<file path="src/rtl/led_step_driver.sv">
`default_nettype none
// led_step_driver: steps a single lit LED toward a commanded index with fixed pulse spacing.
// Optional LEDR one-hot output is enabled by defining LED_STEP_LEDR_EN.
module led_step_driver #(
  parameter int WIDTH = 10,
  parameter int GAP   = 4,
  parameter int START = 5,
  localparam int IW   = $clog2(WIDTH)
) (
  input  logic          CLOCK_50,
  input  logic          RESET_N,
  input  logic [IW-1:0] target,
  input  logic          start,
  output logic          step_right,
  output logic          step_left,
  output logic [IW-1:0] position,
  output logic          busy,
  output logic          done,
  output logic          err
`ifdef LED_STEP_LEDR_EN
  ,
  output logic [WIDTH-1:0] LEDR
`endif
);

  localparam logic [IW:0]      WIDTH_X  = (IW+1)'(WIDTH);
  localparam logic [IW-1:0]    LAST     = IW'(WIDTH - 1);
  localparam logic [IW-1:0]    START_IX = IW'(START);
  localparam logic [7:0]       GAP_LOAD = 8'(GAP - 1);
  localparam logic [WIDTH-1:0] ONE      = WIDTH'(1);

  typedef enum logic [1:0] {S_IDLE, S_STEP, S_GAP, S_DONE} state_t;

  state_t        state;
  logic [IW-1:0] tgt_q;
  logic [7:0]    gap_cnt;
  logic [IW-1:0] next_pos;
  logic          target_oor;

  assign target_oor = ({1'b0, target} >= WIDTH_X);

  // Position after the pulse currently on the outputs; ends are clamped.
  always_comb begin
    next_pos = position;
    if (step_right && position != '0)
      next_pos = position - 1'b1;
    else if (step_left && position != LAST)
      next_pos = position + 1'b1;
  end

  always_ff @(posedge CLOCK_50 or negedge RESET_N) begin
    if (!RESET_N) begin
      state      <= S_IDLE;
      tgt_q      <= '0;
      gap_cnt    <= '0;
      position   <= START_IX;
      step_right <= 1'b0;
      step_left  <= 1'b0;
      busy       <= 1'b0;
      done       <= 1'b0;
      err        <= 1'b0;
`ifdef LED_STEP_LEDR_EN
      LEDR       <= ONE << START;
`endif
    end else begin
      step_right <= 1'b0;
      step_left  <= 1'b0;
      done       <= 1'b0;
      err        <= 1'b0;
      case (state)
        S_IDLE: begin
          if (start) begin
            tgt_q <= target;
            busy  <= 1'b1;
            if (target_oor) begin
              state <= S_DONE;
              done  <= 1'b1;
              err   <= 1'b1;
            end else if (target == position) begin
              state <= S_DONE;
              done  <= 1'b1;
            end else begin
              state      <= S_STEP;
              step_right <= (target < position);
              step_left  <= (target > position);
            end
          end
        end
        S_STEP: begin
          position <= next_pos;
`ifdef LED_STEP_LEDR_EN
          LEDR     <= ONE << next_pos;
`endif
          if (next_pos == tgt_q) begin
            state <= S_DONE;
            done  <= 1'b1;
          end else begin
            gap_cnt <= GAP_LOAD;
            state   <= S_GAP;
          end
        end
        S_GAP: begin
          if (gap_cnt == 8'd0) begin
            state      <= S_STEP;
            step_right <= (tgt_q < position);
            step_left  <= (tgt_q > position);
          end else begin
            gap_cnt <= gap_cnt - 8'd1;
          end
        end
        S_DONE: begin
          state <= S_IDLE;
          busy  <= 1'b0;
        end
        default: begin
          state <= S_IDLE;
          busy  <= 1'b0;
        end
      endcase
    end
  end

endmodule
`default_nettype wire

</file>
<file path="config.mk">
export PLATFORM = asap7
export DESIGN_NAME = led_step_driver
export DESIGN_NICKNAME = d
export VERILOG_FILES = /design/src/rtl/led_step_driver.sv
export SDC_FILE = /design/constraint.sdc
export NUM_CORES = 1
export LEC_CHECK = 0
export ABC_AREA = 1
export BUFFER_PORTS_ARGS = -buffer_cell BUFx4_ASAP7_75t_R
export CAP_MARGIN = 0
export CORE_UTILIZATION = 55
export CORNER = TC
export DETAILED_ROUTE_END_ITERATION = 10
export GPL_ROUTABILITY_DRIVEN = 1
export PLACE_DENSITY = 0.82
export SYNTH_ARGS = -nofsm -noshare
export SYNTH_HDL_FRONTEND = slang
export SYNTH_SLANG_ARGS = --single-unit
</file>
<file path="constraint.sdc">
# times in ps, capacitances in fF
create_clock -name CLOCK_50 -period 370 [get_ports CLOCK_50]
set_input_delay 74 -clock CLOCK_50 [delete_from_list [all_inputs] [get_ports CLOCK_50]]
set_output_delay 74 -clock CLOCK_50 [all_outputs]
set_load 2 [all_outputs]
</file>
Yosys cells after proc, flatten, opt, wreduce, memory -nomap -nowiden

Cells that the tools add are included.

Eq/ne operators: 10
Mux-type cells: 31
Reductions and logical operators: 11
Add/subtract/negate cells: 3
Order comparisons: 5

Operator list:

| operator              | count |
|---|---|
| $mux W1               | 17 |
| $mux W8               | 2 |
| $pmux W8 S2           | 1 |
| $eq A4 B4 Y1          | 2 |
| $gt A4 B4 Y1          | 2 |
| $logic_not A8 Y1      | 1 |
| $lt A4 B4 Y1          | 2 |
| $mux W2               | 4 |
| $mux W4               | 2 |
| $ne A2 B2 Y1 const B  | 4 |
| $pmux W1 S2           | 4 |
| $pmux W2 S4           | 1 |
| $sub A8 B1 Y8 const B | 1 |
| $reduce_and A2 Y1     | 3 |
| $add A4 B1 Y4 const B | 1 |
| $eq A2 B2 Y1 const B  | 2 |
| $ge A4 B4 Y1 const B  | 1 |
| $ne A4 B4 Y1 const B  | 1 |
| $reduce_bool A2 Y1    | 2 |
| $reduce_bool A4 Y1    | 1 |
| $sub A4 B1 Y4 const B | 1 |
| $reduce_and A3 Y1     | 1 |
| $eq A2 B1 Y1 const B  | 1 |
| $logic_and A1 B1 Y1   | 2 |
| $logic_not A2 Y1      | 1 |

Input bits: 7
Flip-flop bits (word level): 23
Output and inout port bits: 9
Word-level logic and storage cells: 69

Logic depth before layout (Yosys ltp)

Gate-level depths: netlist of the first run.

Depth in word-level cells: 7
Mapped depth: 12
Depth with buffers taken out: 11

Least setup slack after synthesis of the first run

No wires, ideal clock.

Path kind: reg2reg
Start: reg position[2]
End: reg gap_cnt[2]
Data arrival time: 315.2 ps
Slack: 31.1 ps
Period minus slack after synthesis: 338.9 ps
Stages on the path, launching flop included: 11
Required time: 346.4 ps
Cell sequence: DFFASRHQNx1 -> BUFx4f -> NAND2x2 -> OAI21x1 -> NOR2x2 -> AOI21x1 -> XOR2x1 -> NOR3x1 -> AOI21x1 -> NAND2x1 -> NAND2x1

Cells in the longest elaborated chain, start to end: 7
Elaborated cells on any way between the ends: 11
Classes of those cells: add/sub: 2; eq/ne: 3; mux: 2; reduce/logical: 4

RTL lines:

| what                                                                  | line | source |
|---|---|---|
| start: declaration                                                    | 16   | `output logic [IW-1:0] position,` |
| start signal: assignment                                              | 90   | `position <= next_pos;` |
| parallel branches: the longest is 3 deep, another holds $add A4 B1 Y4 | n/a  |  |
| $mux W4 *                                                             | 45   | `if (step_right && position != '0)` |
| $eq A4 B4 Y1 *                                                        | 94   | `if (next_pos == tgt_q) begin` |
| $ne A2 B2 Y1 (no line) *                                              | n/a  |  |
| $reduce_and A3 Y1 (no line) *                                         | n/a  |  |
| end signal: assignment                                                | 108  | `gap_cnt <= gap_cnt - 8'd1;` |
| end: declaration                                                      | 36   | `logic [7:0] gap_cnt;` |

Every way passes the cells marked *.
A chain may end at the register's enable or synchronous reset.

Worst setup path after layout of the first run

Start: reg position[1]
End: reg gap_cnt[2]

The elaborated chain is that of the path after synthesis.

==> out/qor.txt, run 1 <==
Mapped Area = 27.3 um^2
clk slew on worst S/H paths = 43 ps
later-pin clock latency in the skew report = 51 ps
register area share after synthesis = 31.9%
H-tree depth = 1
total negative setup slack = 0 ps
die height = 9.05 um
Fmax = 2830 MHz
reg2reg start = position[1]
row count = 25
post-synthesis adder-cell area fraction = 0%
combinational family with the most area after synthesis = simple AND/OR/NAND/NOR gates
clock root cell = BUFx2
Synth cell types = 29
DRC viols = 0
Fillers = 257
DIE AREA = 81.9 um^2
xor-xnor portion of the synthesized cell area = 1.81%
ant diodes = 0
number of DRC markers in iteration 0 = 27
outcome = completed
share of cells above drive strength 1 = 20.2%
crit path DAT = 387 ps
GRT Residual Overflow = 0
Synth async-reset ratio = 100%
TritonRoute pass-1 iters = 2
simple-gate portion of the synthesized area = 30.1%
M2 global-route usage = 18.0%
post-synth top area share = 31.9%
GR Layer Usage M3 = 16.0%
CTS buffer count = 3
CTS Sinks = 23
wire length of the first global-routing pass = 809 um
Least-Margin Pin Slew = 90.8 ps
FF-to-FF setup slack = 17 ps
CP Capture Type = flop
Core ar. = 47.4 um^2
slew margin rel. = 71.6%
total design power = 91.0 uW
Mapped Cells = 223
FF-to-FF path depth = 10
via/cell ratio = 6.06
maxcap violations = 0
Initial Util = 57.7%
compound-gate portion of the synthesized area = 27.7%
nets = 275
pre-CTS setup slack = 16.8 ps
Final Hold Viols = 0
Clock Path Buffers = 2
RSZ-0062 raised after global routing = no
Final Skew = 4.93 ps
final count of pins violating max slew = 0
Post-Route WL = 463 um
cell with the most instances after synthesis = INVx1
total leakage power = 0.0291 uW
synth cell count leaders = 32 x INVx1, 30 x NOR2x1, 28 x NAND2x1
Reg2Reg Capture Point = gap_cnt[2]
Detailed Place HPWL = 377 um
CTS Hold Buffers Added = 0
cell taking the most area after synthesis = DFFASRHQNx1
Synth Flop Type = DFFASRHQNx1
Peak VDD IR = 1.08 mV
final worst setup slack = 16.8 ps
M4 Usage GRT = 1.55%
CTS tree = done
vias = 1,921
Avg Inst Size Synth = 0.123 um^2
Top Usage Layer GRT = M2
routed len/inst = 1.46 um
WS Path Type = flop to flop
number of global-route vias before repair = 1,858
register bit total from synthesis = 23
post-CTS setup buffers = 0
Startpoint Class = flop
I/O Buffers = 15
top-level port count = 16
GR Util All Layers = 7.80%
fin crit share = 95.5%
largest net degree at the start of global routing = 24
largest cells by area after synthesis = DFFASRHQNx1 32%, NOR2x1 9.6%, NAND2x1 9.0%
Setup violations, final = 0
Hold Crit Class = primary input to async pin
gpl congestion = 0.533
worst setup path startpoint = position[1]
Routed Antenna Nets = 0
hold_ws = 23.9 ps
Die X = 9.05 um
post-CTS sizing = 0
area grow syn2layout = 16.3%
min Tclk post-route = 353 ps
power per cell area = 2860 nW/um^2
Yosys Warn Count = 1
Core Util, Final = 67.1%
critical path peak fanout = 6
Worst EP required = 404 ps
[metrics by stage]
| step | area (um^2) | std cells |
|---|---|---|
| floorplan | 28.3 | 245 |
| global placement | 31.4 | 312 |
| detailed placement | 31.4 | 312 |
| CTS | 31.7 | 316 |
| global route | 31.8 | 317 |
| finish | 31.8 | 317 |
[cells in the final DEF, fill, tap and decap left out, types with 3 or more instances in the layout]
cell type	count
AND2x2	7
NAND3x1	6
BUFx4	15
OR3x1	3
AO21x1	16
INVx1	32
NOR2x1	30
AOI21x1	18
AND3x1	5
NAND2x1	28
OA21x2	7
AOI22x1	3
BUFx3	9
BUFx2	3
OAI21x1	19
TIEHIx1	23
DFFASRHQNx1	23
INVx2	5
[registers in the layout (all words and copies together) (netlist names)]
| name | cells |
|---|---|
| gap_cnt | 8 |
| done | 1 |
| state | 2 |
| step_left | 1 |
| step_right | 1 |
| position | 4 |
| err | 1 |
| busy | 1 |
| tgt_q | 4 |
[worst max-delay path, cell delays in order (launching register included)]
cell,delay [ps]
DFFASRHQNx1,78
BUFx3,28
NAND2x2,14
OAI21x1,32
BUFx3,36
AOI21x1,25
XOR2x1,35
NOR3x1,17
AOI21x1,37
NAND2x1,17
NAND2x1,13
[area by class of cell]
class                   count  area (um^2)  area share (%)
repair buffers             24         2.32            7.29
tie cells                  23         1.01            3.16
inverters                  37         1.69            5.32
clock inverters             1       0.0875           0.275
clock buffers               3        0.219           0.688
multi-input cells         156         16.3            51.3
flip-flops and latches     23         8.72            27.4
well taps                  50         1.46            4.59
[power breakdown]
group | internal [uW] | total (uW) | switching, uW
Clock | 9.79 | 33.9 | 24.1
Combinational | 3.04 | 8.98 | 5.91
Sequential | 48.1 | 48.1 | 0
Total | 60.9 | 91.0 | 30.1
[logic make-up (layout without fill, tap and decap cells)]
kind of cell | after synthesis | after routing
simple gates | 86 | 86
compound gates | 67 | 67
buf+inv | 43 | 65
flops | 23 | 23
xor+xnor | 3 | 3
other cells | 1 | 23
[per-layer routing]
metal  wire length [um]  vias to the layer above
M7                    0                        -
M6                    0                        0
M5                    9                        0
M4                   46                       11
M3                  228                       92
M2                  178                     1039
M1                    -                      779
[worst max-delay path by stage]
stage	endpoint	slack, ps
after floorplan	gap_cnt[2]	31
after global placement	gap_cnt[3]	20
after detailed placement	gap_cnt[2]	17
after CTS	gap_cnt[2]	12
after global routing	gap_cnt[2]	5
final	gap_cnt[2]	17
No activity file was read; power rests on OpenSTA's default activity.
==> run 2: changes to the inputs <==
--- a/config.mk
+++ b/config.mk
@@ -12,7 +12,7 @@
 export CORNER = TC
 export DETAILED_ROUTE_END_ITERATION = 10
 export GPL_ROUTABILITY_DRIVEN = 1
-export PLACE_DENSITY = 0.82
+export PLACE_DENSITY = 0.75
 export SYNTH_ARGS = -nofsm -noshare
 export SYNTH_HDL_FRONTEND = slang
 export SYNTH_SLANG_ARGS = --single-unit
==> run 2 against run 1 <==
Net effect: sequential share of layout area is essentially flat; combinational power grew 1%; clock skew grew 0.26 ps; count of clock-buffer cells in the layout grew 1; setup slack lost 1.1 ps; utilization grew 0.061 points; via count grew 1.6%; global-route usage is essentially flat; total power grew 11%; hold slack lost 0.082 ps; sequential power is essentially flat.
==> out/qor.txt, run 2 (synthesized netlist as in run 1, its figures left out) <==
outcome = completed (unchanged)
total negative setup slack = 0 ps (unchanged)
TritonRoute pass-1 iters = 2 (unchanged)
WS Path Type = flop to flop (unchanged)
final count of pins violating max slew = 0 (unchanged)
FF-to-FF setup slack = 16 ps (was 17 ps)
most frequent cells in the layout = 32 x INVx1, 30 x NOR2x1, 28 x NAND2x1 (unchanged)
critical path, cell by cell = NAND2x2, OAI21x1, BUFx3, AOI21x1, OAI21x1, XOR2x2, NOR2x1, AOI21x1, NAND2x1, NAND2x1 (was BUFx3, NAND2x2, OAI21x1, BUFx3, AOI21x1, XOR2x1, NOR3x1, AOI21x1, NAND2x1, NAND2x1)
fin area = 31.8 um^2 (about the same)
biggest regs = gap_cnt: 8 flops, position: 4 flops, tgt_q: 4 flops (unchanged)
H-tree depth = 1 (unchanged)
Fmax = 2820 MHz (was 2830 MHz)
Worst EP required = 404 ps (about the same)
fin crit share = 95.8% (was 95.5%)
post-placement cell area = 31.4 um^2 (unchanged)
share of cells above drive strength 1 = 19.9% (was 20.2%)
DRC viols = 0 (unchanged)
Routed Antenna Nets = 0 (unchanged)
I/O Buffers = 15 (unchanged)
Fillers = 279 (was 257)
Detailed Place HPWL = 380 um (was 377 um)
clock root cell = BUFx2 (unchanged)
Initial Util = 57.7% (unchanged)
total leakage power = 0.0291 uW (about the same)
Critical-path top delay cell = DFFASRHQNx1 (unchanged)
Hold Crit Class = primary input to async pin (unchanged)
max FFs per register = 8 (unchanged)
ant diodes = 0 (unchanged)
CTS Sinks = 23 (unchanged)
routed len/inst = 1.48 um (was 1.46 um)
Core ar. = 47.4 um^2 (unchanged)
maxcap violations = 0 (unchanged)
clk slew on worst S/H paths = 43 ps (about the same)
CTS tree = done (unchanged)
power per cell area = 3160 nW/um^2 (was 2860 nW/um^2)
GR Util All Layers = 7.78% (was 7.80%)
GRT Residual Overflow = 0 (unchanged)
vias = 1,951 (was 1,921)
Reg power frac = 47.8% (was 52.8%)
critical path peak fanout = 6 (unchanged)
leading cell type in the layout, fill and taps excluded = INVx1 (unchanged)
Pint = 70.8 uW (was 60.9 uW)
Peak VDD IR = 1.36 mV (was 1.08 mV)
crit path DAT = 388 ps (was 387 ps)
Gate power share = 9.0% (was 9.9%)
via/cell ratio = 6.17 (was 6.06)
largest net degree at the start of global routing = 24 (unchanged)
Final Skew = 5.19 ps (was 4.93 ps)
slowest stage delay, CP = 91 ps (was 78 ps)
wire length of the first global-routing pass = 805 um (was 809 um)
Least-Margin Pin Slew = 89.3 ps (was 90.8 ps)
nets = 274 (was 275)
part of the power in the clock network = 43.2% (was 37.3%)
Top reg by flops = gap_cnt (unchanged)
slew margin rel. = 72.1% (was 71.6%)
number of DRC markers in iteration 0 = 24 (was 27)
later-pin clock latency in the skew report = 50 ps (was 51 ps)
number of global-route vias before repair = 1,828 (was 1,858)
CTS Hold Buffers Added = 0 (unchanged)
FF-to-FF path depth = 10 (unchanged)
RSZ-0062 raised after global routing = no (unchanged)
Startpoint Class = flop (unchanged)
Post-Route WL = 468 um (was 463 um)
Setup violations, final = 0 (unchanged)
CP Capture Type = flop (unchanged)
post-CTS setup buffers = 0 (unchanged)
DIE AREA = 81.9 um^2 (unchanged)
Die X = 9.05 um (unchanged)
gpl congestion = 0.513 (was 0.533)
Clock Path Buffers = 2 (unchanged)
CTS buffer count = 3 (unchanged)
P_sw = 29.7 uW (was 30.1 uW)
area grow syn2layout = 16.4% (was 16.3%)
row count = 25 (unchanged)
Final Hold Viols = 0 (unchanged)
post-CTS sizing = 0 (unchanged)
die height = 9.05 um (unchanged)
Sw Ratio = 29.5% (was 33.0%)
top-level port count = 16 (unchanged)
min Tclk post-route = 354 ps (was 353 ps)
run 2: cell types whose count changed in the layout (fill, tap and decap cells not counted):
| cell | change |
|---|---|
| BUFx10 | +1 |
| BUFx3 | -1 |
| INVx4 | -1 |
run 2: stage by stage:
step | worst slack, ps | utilization, % | instances | hold WS [ps] | power [uW]
after CTS | 13.8 | 67.2 | 316 | 24.6 | 101
after global placement | 20.9 | 66.3 | 312 | 63.3 | 59.0
after global routing | 3.00 | 67.2 | 316 | 22.0 | 103
after floorplan | 31.1 | - | 245 | 47.3 | 54.8
after detailed placement | 17.1 | 66.3 | 312 | 63.7 | 59.0
final | 15.7 | 67.2 | 316 | 23.8 | 101
run 2: critical path: cells and delay by family, from the launching register on:
family | cells | cell delay [ps]
AOI/OAI and AO/OA | 4 | 97
DFF | 1 | 91
and+or+nand+nor | 4 | 70
xor gates and xnor gates | 1 | 41
buffers and inverters | 1 | 36
run 2: final cells by class:
cell class	count	area [um^2]	area share, %
Tie cell	23	1.01	3.16
Timing Repair Buffer	23	2.23	7.01
Inverter	37	1.69	5.31
Clock buffer	4	0.423	1.33
Sequential cell	23	8.72	27.4
Multi-Input combinational cell	156	16.3	51.2
Tap cell	50	1.46	4.58
run 2: power groups by stage:
stage / combinational (uW) / clock (uW) / sequential, uW
after floorplan: 4.75 / 0 / 50.0
after global placement: 8.98 / 0 / 50.0
after detailed placement: 9.01 / 0 / 50.0
after CTS: 9.01 / 43.6 / 48.1
after global routing: 9.66 / 45.5 / 48.1
final: 9.09 / 43.4 / 48.1
run 2: path summary, 6_finish.rpt:
check                       startpoint          end
setup reg to reg           position[2]   gap_cnt[4]
max in group asynchronous      RESET_N  position[0]
setup / recovery           position[2]   gap_cnt[4]
hold / removal                 RESET_N   gap_cnt[0]
min in group CLOCK_50            start     state[1]
hold reg to reg             gap_cnt[7]   gap_cnt[7]
run 2: per-layer routing:
| metal | global-route usage [%] | up-vias | routed length (um) | part of all wire [%] |
|---|---|---|---|---|
| M1 | - | 777 | - | - |
| M2 | 19.3 | 1073 | 195 | 42 |
| M3 | 14.9 | 90 | 225 | 48 |
| M4 | 1.86 | 11 | 38 | 8.1 |
| M5 | 1.84 | 0 | 9 | 1.9 |
| M6 | 0 | 0 | 0 | 0 |
| M7 | 0 | - | 0 | 0 |
==> run 3: changes to the inputs <==
--- a/config.mk
+++ b/config.mk
@@ -8,11 +8,12 @@
 export ABC_AREA = 1
 export BUFFER_PORTS_ARGS = -buffer_cell BUFx4_ASAP7_75t_R
 export CAP_MARGIN = 0
-export CORE_UTILIZATION = 55
+export CORE_UTILIZATION = 54
 export CORNER = TC
 export DETAILED_ROUTE_END_ITERATION = 10
 export GPL_ROUTABILITY_DRIVEN = 1
-export PLACE_DENSITY = 0.75
+export PLACE_DENSITY = 0.76
+export REMOVE_ABC_BUFFERS = 1
 export SYNTH_ARGS = -nofsm -noshare
 export SYNTH_HDL_FRONTEND = slang
 export SYNTH_SLANG_ARGS = --single-unit
==> constraint.sdc (replaced) <==
# times in ps, capacitances in fF
create_clock -name CLOCK_50 -period 300 [get_ports CLOCK_50]
set_input_delay 60 -clock CLOCK_50 [delete_from_list [all_inputs] [get_ports CLOCK_50]]
set_output_delay 60 -clock CLOCK_50 [all_outputs]
set_load 2 [all_outputs]
==> run 3 against run 2 <==
Net effect: the flow now finishes with violations (setup timing); wire length grew 8.1%; via count grew 10%; critical endpoint is now gap_cnt[7]; largest power group unchanged; count of clock-buffer cells in the layout shrank 1; largest cell class unchanged; hold slack lost 17 ps; clock power shrank 2%; sequential power grew 23%.
==> out/qor.txt, run 3 (synthesized netlist as in run 1, its figures left out) <==
outcome = complete, but fails checks (was completed)
failing checks = setup timing
GRT Residual Overflow = 0 (unchanged)
ant diodes = 0 (unchanged)
min Tclk post-route = 334 ps (was 354 ps)
pre-CTS setup slack = -37.2 ps (was 17.1 ps)
total leakage power = 0.0393 uW (was 0.0291 uW)
wire length of the first global-routing pass = 852 um (was 805 um)
number of global-route vias before repair = 1,926 (was 1,828)
routed len/inst = 1.39 um (was 1.48 um)
WS Path Type = flop to flop (unchanged)
crit path DAT = 367 ps (was 388 ps)
Top reg by flops = gap_cnt (unchanged)
total negative setup slack = -262 ps (was 0 ps)
CTS tree = done (unchanged)
I/O Buffers = 15 (unchanged)
max FFs per register = 8 (unchanged)
RSZ-0062 raised after global routing = yes (was no)
Final Skew = 6.10 ps (was 5.19 ps)
Hold Crit Class = primary input to async pin (unchanged)
Cells after DPL = 352 (was 312)
Worst EP required = 333 ps (was 404 ps)
Core ar. = 49.7 um^2 (was 47.4 um^2)
GR Util All Layers = 8.33% (was 7.78%)
number of DRC markers in iteration 0 = 29 (was 24)
Final Hold Viols = 0 (unchanged)
CTS buffer count = 3 (unchanged)
Die X = 9.12 um (was 9.05 um)
Clock Path Buffers = 2 (unchanged)
Post-Route WL = 506 um (was 468 um)
critical path peak fanout = 6 (unchanged)
die height = 9.12 um (was 9.05 um)
share of cells above drive strength 1 = 32.8% (was 19.9%)
Least-Margin Pin Slew = 88.0 ps (was 89.3 ps)
leading cell type in the layout, fill and taps excluded = BUFx3 (was INVx1)
area grow syn2layout = 32.4% (was 16.4%)
maxcap violations = 0 (unchanged)
biggest regs = gap_cnt: 8 flops, position: 4 flops, tgt_q: 4 flops (unchanged)
top-level port count = 16 (unchanged)
CP Capture Type = flop (unchanged)
Peak VDD IR = 1.23 mV (was 1.36 mV)
H-tree depth = 1 (unchanged)
largest net degree at the start of global routing = 24 (unchanged)
final worst setup slack = -34.1 ps (was 15.7 ps)
vias = 2,146 (was 1,951)
via/cell ratio = 5.91 (was 6.17)
Routed Antenna Nets = 0 (unchanged)
Startpoint Class = flop (unchanged)
total design power = 113 uW (was 101 uW)
most frequent cells in the layout = 48 x BUFx3, 30 x INVx1, 30 x NOR2x1 (was 32 x INVx1, 30 x NOR2x1, 28 x NAND2x1)
DIE AREA = 83.1 um^2 (was 81.9 um^2)
final count of pins violating max slew = 0 (unchanged)
Setup violations, final = 10 (was 0)
Initial Util = 55.0% (was 57.7%)
Fmax = 2990 MHz (was 2820 MHz)
power per cell area = 3120 nW/um^2 (was 3160 nW/um^2)
gpl congestion = 0.535 (was 0.513)
CTS Sinks = 23 (unchanged)
post-placement cell area = 34.9 um^2 (was 31.4 um^2)
Detailed Place HPWL = 426 um (was 380 um)
nets = 319 (was 274)
fin area = 36.2 um^2 (was 31.8 um^2)
TritonRoute pass-1 iters = 2 (unchanged)
row count = 26 (was 25)
non-filler cells, final = 363 (was 316)
DRC viols = 0 (unchanged)
later-pin clock latency in the skew report = 52 ps (was 50 ps)
clock root cell = BUFx2 (unchanged)
clk slew on worst S/H paths = 45 ps (was 43 ps)
slew margin rel. = 72.5% (was 72.1%)
fin crit share = 111% (was 95.8%)
-- run 3: cell types whose count changed in the layout (fill, tap and decap cells not counted), sizes merged --
cell,before,now
INV,37,38
BUF,27,71
-- run 3: critical path, cell delays in order (launching register included) --
cell	delay [ps]
DFFASRHQNx1	69
BUFx6f	25
BUFx6f	19
OR4x1	51
INVx1	18
NAND2x1	13
OAI21x1	11
XOR2x2	32
NOR2x1	12
AOI21x1	25
BUFx3	28
OAI21x1	11
-- run 3: layout make-up --
class | instances | area (um^2)
clock buffers | 3 | 0.219
clock inverters | 1 | 0.0875
fillers | 265 | 13.5
inverters | 37 | 1.72
multi-input cells | 156 | 16.5
flip-flops and latches | 23 | 8.72
well taps | 52 | 1.52
tie cells | 23 | 1.01
repair buffers | 68 | 6.43
-- run 3: power breakdown --
part	switching (uW)	internal (uW)	leakage, uW
Clock	30.5	12.1	0.000307
Sequential	0	59.3	0.00384
Combinational	7.33	3.76	0.0352
Total	37.8	75.1	0.0393
-- run 3: path summary, 6_finish.rpt --
check	from	end	slack [ps]	depth (start not counted)
min reg2reg	gap_cnt[7]	gap_cnt[7]	60	1
min	RESET_N	gap_cnt[0]	7	1
max in group asynchronous	RESET_N	position[0]	247	1
max	position[0]	gap_cnt[7]	-34	11
max reg2reg	position[0]	gap_cnt[7]	-34	11
min in group CLOCK_50	start	state[1]	29	3
-- run 3: per-layer routing --
metal / up-vias / track usage [%] / wire length [um]
M7: - / 0 / 0
M6: 0 / 0 / 0
M5: 0 / 2.26 / 15
M4: 17 / 1.54 / 52
M3: 122 / 16.6 / 253
M2: 1139 / 20.1 / 185
M1: 868 / - / -
-- run 3: timing repair --
| action | in CTS | in global routing |
|---|---|---|
| setup endpoints to repair | 11 | 15 |
| setup buffers | 2 | 6 |
| pin swaps | 14 | 9 |
| hold buffers | 0 | 0 |
| resized for setup | 1 | 4 |
-- run 3: metrics by stage --
step | util, % | hold slack (ps)
5_1_grt | 72.9 | 5.12
4_1_cts | 71.5 | 7.73
3_5_place_dp | 70.3 | 62.6
3_3_place_gp | 70.3 | 62.6
2_1_floorplan | - | 33.3
6_report | 72.9 | 7.33
